### src/rtl/search.sv
// Round-robin result scanner for an array of NB compute cores.
// Looks at one core per clock. On the first core found with its done flag set,
// it latches that core's address and pixel and holds them for the single
// downstream write port until release_search. Scanning then resumes at the
// next core, so a core that stays ready cannot starve the others.
module search #(
    parameter int NB = 4
) (
    input  logic             clk,
    input  logic             n_rst,
    input  logic [NB*32-1:0] cataddresses,
    input  logic [NB*8-1:0]  catpixels,
    input  logic [NB-1:0]    done,
    input  logic             release_search,
    output logic [31:0]      sel_address,
    output logic [7:0]       sel_data,
    output logic             found,
    output logic [NB-1:0]    mask
);

    // The pointer only has to reach NB-1. When NB is not a power of two the
    // top codes are never used, because the wrap below is explicit.
    localparam int PTR_W = (NB > 1) ? $clog2(NB) : 1;
    localparam logic [PTR_W-1:0] PTR_LAST = PTR_W'(NB - 1);

    typedef enum logic {
        SEARCH = 1'b0,
        HOLD   = 1'b1
    } state_t;

    state_t            state_q, state_d;
    logic [PTR_W-1:0]  ptr_q, ptr_d;
    logic              found_q, found_d;
    logic [NB-1:0]     mask_q, mask_d;
    logic [31:0]       addr_q, addr_d;
    logic [7:0]        data_q, data_d;

    // Unpacked views of the concatenated buses, plus a one-hot decode of ptr.
    logic [31:0]       addr_arr [NB];
    logic [7:0]        pix_arr  [NB];
    logic [NB-1:0]     ptr_onehot;

    logic [31:0]       cand_addr;
    logic [7:0]        cand_data;
    logic              cand_done;
    logic [PTR_W-1:0]  ptr_inc;

    // The decode compares ptr against each legal index. An unused pointer code
    // therefore selects nothing and never reads past the last slice.
    genvar gi;
    generate
        for (gi = 0; gi < NB; gi++) begin : g_slice
            assign addr_arr[gi]   = cataddresses[gi*32 +: 32];
            assign pix_arr[gi]    = catpixels[gi*8 +: 8];
            assign ptr_onehot[gi] = (ptr_q == PTR_W'(gi));
        end
    endgenerate

    // AND-OR mux of the slice under the pointer. Only done[ptr] and that slice
    // can reach the state.
    always_comb begin
        cand_addr = '0;
        cand_data = '0;
        for (int i = 0; i < NB; i++) begin
            if (ptr_onehot[i]) begin
                cand_addr = cand_addr | addr_arr[i];
                cand_data = cand_data | pix_arr[i];
            end
        end
        cand_done = |(done & ptr_onehot);
    end

    // Pointer increment with explicit wrap from NB-1 back to core 0.
    always_comb begin
        ptr_inc = '0;
        if (ptr_q != PTR_LAST) begin
            ptr_inc = ptr_q + PTR_W'(1);
        end
    end

    // Next-state logic for the scan/hold controller.
    always_comb begin
        state_d = state_q;
        ptr_d   = ptr_q;
        found_d = found_q;
        mask_d  = mask_q;
        addr_d  = addr_q;
        data_d  = data_q;
        case (state_q)
            SEARCH: begin
                if (cand_done) begin
                    // Latch the winner. ptr stays on it until the release.
                    addr_d  = cand_addr;
                    data_d  = cand_data;
                    found_d = 1'b1;
                    mask_d  = ptr_onehot;
                    state_d = HOLD;
                end else begin
                    ptr_d = ptr_inc;
                end
            end
            HOLD: begin
                // The captured values stay in place and ignore done and the
                // buses. Release moves on to the next core. It clears found and
                // mask, but sel_address and sel_data keep their last values.
                if (release_search) begin
                    found_d = 1'b0;
                    mask_d  = '0;
                    ptr_d   = ptr_inc;
                    state_d = SEARCH;
                end
            end
            default: begin
                state_d = SEARCH;
            end
        endcase
    end

    // State and output registers. Reset clears everything at once, without
    // waiting for a clock edge.
    always_ff @(posedge clk or negedge n_rst) begin
        if (!n_rst) begin
            state_q <= SEARCH;
            ptr_q   <= '0;
            found_q <= 1'b0;
            mask_q  <= '0;
            addr_q  <= '0;
            data_q  <= '0;
        end else begin
            state_q <= state_d;
            ptr_q   <= ptr_d;
            found_q <= found_d;
            mask_q  <= mask_d;
            addr_q  <= addr_d;
            data_q  <= data_d;
        end
    end

    assign sel_address = addr_q;
    assign sel_data    = data_q;
    assign found       = found_q;
    assign mask        = mask_q;

    // Structural invariants of the controller.
    a_mask_onehot : assert property (@(posedge clk) disable iff (!n_rst)
        found_q |-> $onehot(mask_q));
    a_mask_idle   : assert property (@(posedge clk) disable iff (!n_rst)
        !found_q |-> (mask_q == '0));
    a_ptr_range   : assert property (@(posedge clk) disable iff (!n_rst)
        ptr_q <= PTR_LAST);

endmodule

### config.mk
export PLATFORM = asap7
export DESIGN_NAME = search
export DESIGN_NICKNAME = d
export VERILOG_FILES = /design/src/rtl/search.sv
export SDC_FILE = /design/constraint.sdc
export NUM_CORES = 1
export LEC_CHECK = 0
export ABC_AREA = 0
export BUFFER_PORTS_ARGS = -buffer_cell BUFx2_ASAP7_75t_R
export CAP_MARGIN = 15
export CORE_ASPECT_RATIO = 0.6
export CORE_UTILIZATION = 30
export CORNER = WC
export DETAILED_ROUTE_END_ITERATION = 12
export GPL_ROUTABILITY_DRIVEN = 0
export GPL_TIMING_DRIVEN = 0
export MAX_ROUTING_LAYER = M5
export PLACE_DENSITY_LB_ADDON = 0.3
export SYNTH_ARGS = -nofsm -noshare
export SYNTH_HDL_FRONTEND = slang
export SYNTH_SLANG_ARGS = --single-unit
### constraint.sdc
# times in ps, capacitances in fF
create_clock -name clk -period 415 [get_ports clk]
set_input_delay 20.75 -clock clk [delete_from_list [all_inputs] [get_ports clk]]
set_output_delay 20.75 -clock clk [all_outputs]
set_load 1 [all_outputs]
==> results of run 1 <==
-- power by group through the flow --
stage | Clock (mW) | Combinational [mW] | Sequential (mW)
2_1_floorplan | 0 | 0.612 | 0.220
3_3_place_gp | 0 | 0.783 | 0.225
3_5_place_dp | 0 | 0.785 | 0.225
4_1_cts | 0.0633 | 0.793 | 0.222
5_1_grt | 0.0671 | 0.833 | 0.225
6_report | 0.0625 | 0.788 | 0.222
-- layout by cell type (no fill, tap or decap), drive strengths merged --
cell       count
INV           91
AND2           4
XNOR2          1
AO221         41
BUF          318
NOR2           2
AO21          44
AOI22          1
NAND2         45
TIEHI         48
DFFASRHQN     48
OA21           1
AOI21          1
OAI22          2
OA222          1
OR2           41
OAI21         82
OA211         40
-- per-layer routing --
metal,global-route usage,up-vias,part of all wire
M3,0.143,515,0.39
M5,0.0194,0,0.042
M1,-,2264,-
M2,0.234,3063,0.43
M6,-,0,0
M7,-,-,0
M4,0.0390,102,0.14
-- cell families after synthesis --
| family | count (synthesis) | synth area share |
|---|---|---|
| XOR/XNOR | 1 | 0.00291 |
| other | 1 | 0.000728 |
| AO/OA/AOI/OAI | 213 | 0.415 |
| buffers and inverters | 138 | 0.143 |
| flip-flops | 48 | 0.303 |
| AND/OR/NAND/NOR | 92 | 0.136 |
-- worst reg2reg max path, stage by stage, from the launching register on --
cell and delay, ps:
DFFASRHQNx1 100, BUFx6f 41, AND2x4 36, AO21x2 55
BUFx2 57, AO221x1 60, OAI21x1 15
-- worst max-delay path by stage --
stage	start	endpoint	slack, ps	cells after the start
after floorplan	ptr_q[0]	sel_address[25]	62	6
after global placement	ptr_q[0]	sel_address[3]	28	7
after detailed placement	ptr_q[0]	sel_address[3]	23	7
after CTS	ptr_q[0]	sel_address[16]	17	7
after global routing	ptr_q[0]	sel_address[11]	10	7
final	ptr_q[0]	sel_address[5]	26	6
-- layout make-up --
| cell class | count | area [um2] |
|---|---|---|
| timing repair buffer | 263 | 19.4 |
| clock buffer | 6 | 0.685 |
| clock inverter | 2 | 0.175 |
| inverter | 89 | 3.92 |
| tap | 80 | 2.33 |
| multi-input combinational | 306 | 33.3 |
| tie | 48 | 2.10 |
| buffer | 49 | 4.71 |
| fill | 1076 | 112 |
| sequential | 48 | 18.2 |
-- stage by stage --
| step | util | hold slack (ps) |
|---|---|---|
| detailed placement | 0.408 | 43.4 |
| finish | 0.432 | 7.14 |
| CTS | 0.431 | 6.31 |
| floorplan | - | -7.50 |
| global route | 0.432 | 6.47 |
| global placement | 0.406 | 59.7 |
-- state kept, by name (all words and copies together), names as in the netlist --
register     count
found            1
sel_data         8
sel_address     32
state_q          1
mask             4
ptr_q            2
-- repair_timing --
action | CTS | global route
endpoints found under the setup margin | 0 | 1
endpoints found under the hold margin | 69 | 0
hold buffers | 51 | 0
gates resized for setup | 0 | 1
==> run metrics, run 1 <==
status finished clean; final period utilization 0.938; hold path startpoint catpixels[25]; Layout Cells excl Fill 891; M2 WL 834 um; diode count 0; Core Footprint ~200 um2; Max clock buf depth 2; Critical Path End Type flip-flop; hold depth 5; synthesized area per cell 0.122 um2; pwr dens ~13000 nW/um2; 1st-pass router iterations 4; HP Class in -> reg; top_reg_cell synth DFFASRHQNx1; critical path buffer and inverter count 2; M4 routed WL 272 um; Ys Warns 1; Worst slew margin 0.471; startpoint types flip-flop; Async S/R FF share, synth 1.00; max frequency 2570 MHz; NetSw 0.478 mW; Layout area overhead 41.1%; final hold vios 0; Worst R2R Setup Slack 26 ps; Clock transition at path regs 45 ps; Root Driver BUFx4; Unique masters post-synth 25; delay-heaviest family, CP compound AO/OA/AOI/OAI gates; Worst Path Max Fanout 10; gr usage total 0.115; Final ANT Viol Nets 0; number of global-route vias before repair ~5.6k; dpl hpwl 1.47 mm; FF-to-FF path depth 6; switching share of power 0.446; CTS sink cnt 48; Setup CP Type reg -> reg; vias per cell between 6 and 7; Clk pwr share 0.058; Slowest cell on crit path DFFASRHQNx1; dpl cell area 80.2 um2; RSZ-0062 raised after global routing no; wire length per cell 2.17 um; Boundary Pins 212; Slew @ Worst Pin 169 ps; nets 977; final setup violating endpoints 0; H-tree levels 2; Die W 20.3 um; Routed WL about 1.9 mm; first-pass GRT wire length 2.93 mm; Die ar. 263 um2; Yosys top cell by area DFFASRHQNx1; Setup Skew around 6.2 ps; Initial Util 0.306; synthesized area around 60 um2; worst skew pair latency 86 ps; routed wl M3 roughly 740 um; Req. time, crit path 475 ps; total power 1.07 mW; leakage 834 nW; post-synthesis sequential area ratio 0.303; placed cells 832; dominant cells by area after synthesis DFFASRHQNx1, OAI21x1, AO221x1, OA211x2, NAND2x1; Int Power 0.594 mW; CTS tree done; CP peak stage delay roughly 100 ps; DRT iter0 DRCs 183; Critical Path AT 449 ps; largest net degree at the start of global routing 26; # rows 40; Mapped Cells ~490; FF-to-FF End sel_address[5]; Synth top area share 0.303; count leader, synth INVx1; crit-path cells BUFx6f -> AND2x4 -> AO21x2 -> BUFx2 -> AO221x1 -> OAI21x1; Synth top cells by count INVx1, OAI21x1, DFFASRHQNx1; sequential fraction of design power 0.207; layout cell share with drive strength beyond 1 0.506; Setup WS pre-CTS 23.3 ps; maximum vdd drop 3.44 mV; number of CTS-inserted buffers 5; fin crit period 389 ps; Die Span Y 13.0 um; grt ovf 0; #FFs+latches synth 48; Final Worst Setup Slack between 20 and 30 ps; combinational power share 0.735; Hold Path Sink sel_data[1]; RR Startpoint ptr_q[0]; via count around 5.9k; I/O Buffers 211; Post CTS Setup Buffer Count 0; DRC 0; maxcap violations 0; setup TNS 0 ps; post-route cell area roughly 85 um2; max-slew violations 0
(Power assumes the default switching activity.)
==> run 2: changes to the inputs <==
Settings changed: GPL_TIMING_DRIVEN 0 to not set.
==> run 2 against run 1 <==
Critical path depth unchanged. Final cell count decreased by 3.0%. Hold slack improved by 2.5 ps. Fmax decreased by 2.2%. Combinational power decreased by 8.4%. Critical path type unchanged. Largest cell class unchanged.
==> run metrics, run 2 (synthesis results as in run 1) <==
status finished clean; CTS tree done; grt ovf 0; HP Class in -> reg; first-pass GRT wire length 2.80 mm; Worst Path Max Fanout 9; nets 951; Routed WL 1.80 mm; post-cts resize count 0; 1st-pass router iterations 4; Slew @ Worst Pin approximately 150 ps; Core Footprint approximately 200 um2; RR Startpoint ptr_q[0]; Core Util, Final 0.418; worst skew pair latency around 84 ps; Max clock buf depth 2; Setup Skew 4.84 ps; H-tree levels 2; CTS sink cnt 48; Layout Cells excl Fill around 860; Req. time, crit path 476 ps; Int Power around 0.56 mW; DRT iter0 DRCs 180; Worst slew margin 0.523; CP peak stage delay 102 ps; Critical Path AT 459 ps; max-slew violations 0; layout cell share with drive strength beyond 1 0.490; pwr dens between 10000 and 15000 nW/um2; final setup violating endpoints 0; Die W roughly 20 um; Critical Path End Type flip-flop; maxcap violations 0; # rows 40; Layout area overhead 36.7%; wire length per cell 2.08 um; most frequent cell on the critical path BUFx2; Setup CP Type reg -> reg; final period utilization 0.959; RSZ-0062 raised after global routing no; number of CTS-inserted buffers 5; final hold slack 9.61 ps; Final ANT Viol Nets 0; crit-path cells BUFx2 -> AND2x2 -> AO21x2 -> OA222x2 -> OAI22x1 -> BUFx2; placed cells 805; max frequency 2510 MHz; final hold vios 0; Clk pwr share 0.064; leakage 790 nW; crit path launch ptr_q[0]; via count 5731; maximum vdd drop roughly 4.0 mV; Root Driver BUFx4; sequential fraction of design power 0.223; fill count 1083; total power 1.01 mW; Slowest cell on crit path DFFASRHQNx1; delay-heaviest family, CP compound AO/OA/AOI/OAI gates; number of global-route vias before repair 5483; Die ar. 263 um2; Boundary Pins 212; critical path buffer and inverter count 2; max reg flops 32; fin crit period 398 ps; hold path startpoint catpixels[29]; Initial Util 0.306; NetSw 0.452 mW; vias per cell 6.63; dpl hpwl 1.33 mm; setup TNS 0 ps; diode count 0; gr usage total 0.109; Die Span Y between 10 and 15 um; largest net degree at the start of global routing 55; startpoint types flip-flop; I/O Buffers 211; most frequent cells in the layout BUFx2, INVx1, OAI21x1, DFFASRHQNx1, TIEHIx1; Clock transition at path regs 42 ps; switching share of power 0.446; DRC 0; commonest non-fill, non-tap cell in the layout BUFx2; combinational power share 0.713
## run 2: cell count changes in the layout (fill, tap and decap cells not counted), sizes merged
cell	previous run	this run
BUF	318	293
INV	91	89
## run 2: path summary, 6_finish.rpt
check / endpoint / slack [ps] / cells after the start
min in group asynchronous: sel_address[14] / 16 / 4
min: sel_data[5] / 10 / 5
max in group asynchronous: sel_address[4] / 357 / 4
max: mask[1] / 17 / 6
max reg2reg: mask[1] / 17 / 6
min reg2reg: mask[2] / 83 / 1
## run 2: area by class of cell
type	instances	area, um2	area share
Tap cell	80	2.33	0.0284
Inverter	89	3.94	0.0479
Clock buffer	7	0.860	0.0105
Tie cell	48	2.10	0.0256
Sequential cell	48	18.2	0.221
Timing Repair Buffer	286	21.5	0.261
Multi-Input combinational cell	306	33.3	0.405
## run 2: worst min-delay path, delay by kind of cell
family                 cells  cell delay, ps
buffers and inverters      2              32
AO/OA/AOI/OAI              3              70
## run 2: routing by layer
layer	up-vias	GRT usage	part of all wire	routed length (um)
M1	2211	-	-	-
M2	2943	0.212	0.43	768
M3	478	0.135	0.38	682
M4	99	0.0439	0.15	270
M5	0	0.0202	0.044	80
M6	0	-	0	0
M7	-	-	0	0
## run 2: stage by stage
step                      setup slack [ps]  instance area, um2
final                                 17.0                82.2
after global routing                  5.02                82.2
after CTS                             24.1                82.2
after detailed placement             -1.14                77.5
after global placement                4.60                77.5
after floorplan                       61.8                62.2
## run 2: what timing repair did
item	in CTS	in global routing
hold buffers	50	0
endpoints found under the hold margin	63	0
setup buffers	2	0
setup endpoints to repair	6	0
## run 2: power by group through the flow
stage,sequential [mW],combinational (mW),clock (mW)
final,0.226,0.722,0.0644
after global routing,0.229,0.769,0.0682
after floorplan,0.220,0.612,0
after detailed placement,0.231,0.714,0
after CTS,0.226,0.729,0.0652
after global placement,0.232,0.714,0
==> run 3: changes to the inputs <==
Settings changed: CORE_UTILIZATION 30 to 50.
==> run 3 against run 2 <==
Fmax decreased by 2.7%. Total power is 0.36% lower. Wire length shrank 6.2%. First-iteration DRC count is 31% higher. Combinational power barely moved. Core utilization grew 27 points. Non-clock buffer count is 2 lower. Largest power group unchanged. Clock power down 3%. Final area down 0.89%. Sequential share of layout area is 0.20 points higher. Largest cell class unchanged. Flip-flop and latch count stayed put.
==> run metrics, run 3 (synthesis results as in run 1) <==
status finished clean; crit-path cells BUFx2 -> INVx3 -> AO21x2 -> AOI22x1 -> BUFx5 -> OAI21x1; delay-heaviest family, CP buffers and inverters; Req. time, crit path 465 ps; max-slew violations 0; Initial Util 0.510; first-pass GRT wire length 2.67 mm; Setup Skew roughly 6.0 ps; # rows 31; number of global-route vias before repair around 5.6k; total power 1.01 mW; DRT iter0 DRCs 235; Boundary Pins 212; final setup violating endpoints 0; leakage a little under 800 nW; CTS sink cnt 48; final hold vios 0; most frequent cells in the layout BUFx2, INVx1, OAI21x1, DFFASRHQNx1, TIEHIx1; Setup CP Type reg -> reg; nets 949; Core Util, Final 0.690; largest net degree at the start of global routing 60; Layout area overhead 35.5%; diode count 0; H-tree levels 2; Root Driver BUFx4; maximum vdd drop 5.58 mV; final period utilization 0.986; Worst Path Max Fanout 22; Layout Cells excl Fill 844; Die W 16.2 um; HP Class in -> reg; commonest non-fill, non-tap cell in the layout BUFx2; Slew @ Worst Pin 164 ps; max reg flops 32; RR Startpoint ptr_q[0]; FF-to-FF path depth 6; grt ovf 0; Slowest cell on crit path DFFASRHQNx1; CP peak stage delay 103 ps; DRC 0; Die ar. 170 um2; via count 5791; dpl hpwl roughly 1.3 mm; Core Footprint between 100 and 150 um2; Clock transition at path regs 40 ps; worst skew pair latency 82 ps; max frequency roughly 2400 MHz; gr usage total 0.156; vias per cell 6.86; Max clock buf depth 2; Worst R2R Setup Slack about 6 ps; startpoint types flip-flop; Critical Path AT about 460 ps; RSZ-0062 raised after global routing yes; fin crit period 409 ps; FF-to-FF End sel_address[2]; Worst slew margin 0.488; maxcap violations 0; pwr dens 12400 nW/um2; Hold Path Sink sel_address[27]; wire length per cell 2.00 um; layout cell share with drive strength beyond 1 0.488; hold depth 5; hold path startpoint cataddresses[123]; I/O Buffers 211; number of CTS-inserted buffers 5; CTS tree done; Die Span Y 10.5 um; 1st-pass router iterations 4; Final ANT Viol Nets 0; placed cells 787; Routed WL 1.69 mm; critical path buffer and inverter count 3; Critical Path End Type flip-flop
-- run 3: cell count changes in the layout (fill, tap and decap cells not counted) --
cell,previous run,this run
BUFx2,273,271
BUFx5,3,2
BUFx4f,0,1
BUFx3,4,5
BUFx6f,6,5
-- run 3: area by class of cell --
class / count / area, um2
timing repair buffer: 284 / 21.3
tap: 62 / 1.81
sequential: 48 / 18.2
tie: 48 / 2.10
fill: 628 / 36.5
clock buffer: 7 / 0.860
inverter: 89 / 3.94
multi-input combinational: 306 / 33.3
-- run 3: where the power goes --
group / switching (mW) / total, mW / internal [mW]
Sequential: 0.0342 / 0.226 / 0.191
Combinational: 0.384 / 0.721 / 0.336
Clock: 0.0328 / 0.0626 / 0.0298
-- run 3: worst max-delay path by stage --
| stage | startpoint | end | slack, ps | cells after the start |
|---|---|---|---|---|
| final | ptr_q[0] | sel_address[2] | 6 | 6 |
| after global routing | ptr_q[0] | sel_address[2] | -1 | 6 |
| after CTS | ptr_q[0] | found | 6 | 6 |
| after detailed placement | ptr_q[0] | found | -23 | 6 |
| after global placement | ptr_q[0] | mask[3] | -7 | 6 |
| after floorplan | ptr_q[0] | sel_address[25] | 62 | 6 |
-- run 3: worst min-delay path, cell delays in order --
cell     delay (ps)
BUFx2            23
INVx1             9
OA211x2          34
AO21x1           23
OAI21x1          14
-- run 3: repair_timing --
| item | in CTS | in global routing |
|---|---|---|
| gates resized for setup | 1 | 1 |
| endpoints found under the setup margin | 43 | 21 |
| cloned | 0 | 0 |
| hold buffers | 49 | 0 |
| hold endpoints to repair | 69 | 0 |
| pin swaps | 0 | 0 |
| setup buffers | 1 | 0 |
-- run 3: routing by layer --
layer	share of wire	routed length (um)	global-route usage
M2	0.33	566	0.281
M3	0.43	725	0.221
M4	0.18	297	0.0494
M5	0.060	101	0.0386
M6	0	0	-
M7	0	0	-
-- run 3: per-stage QoR --
stage	setup WS (ps)	setup TNS [ps]	cell area [um2]	hold slack (ps)
6_report	6.00	0	81.4	12.9
2_1_floorplan	61.8	0	62.2	-7.50
3_3_place_gp	-7.12	-48.4	76.9	56.9
5_1_grt	-0.956	-2.59	81.4	13.9
3_5_place_dp	-22.7	-479	76.9	57.4
4_1_cts	5.70	0	81.4	12.9
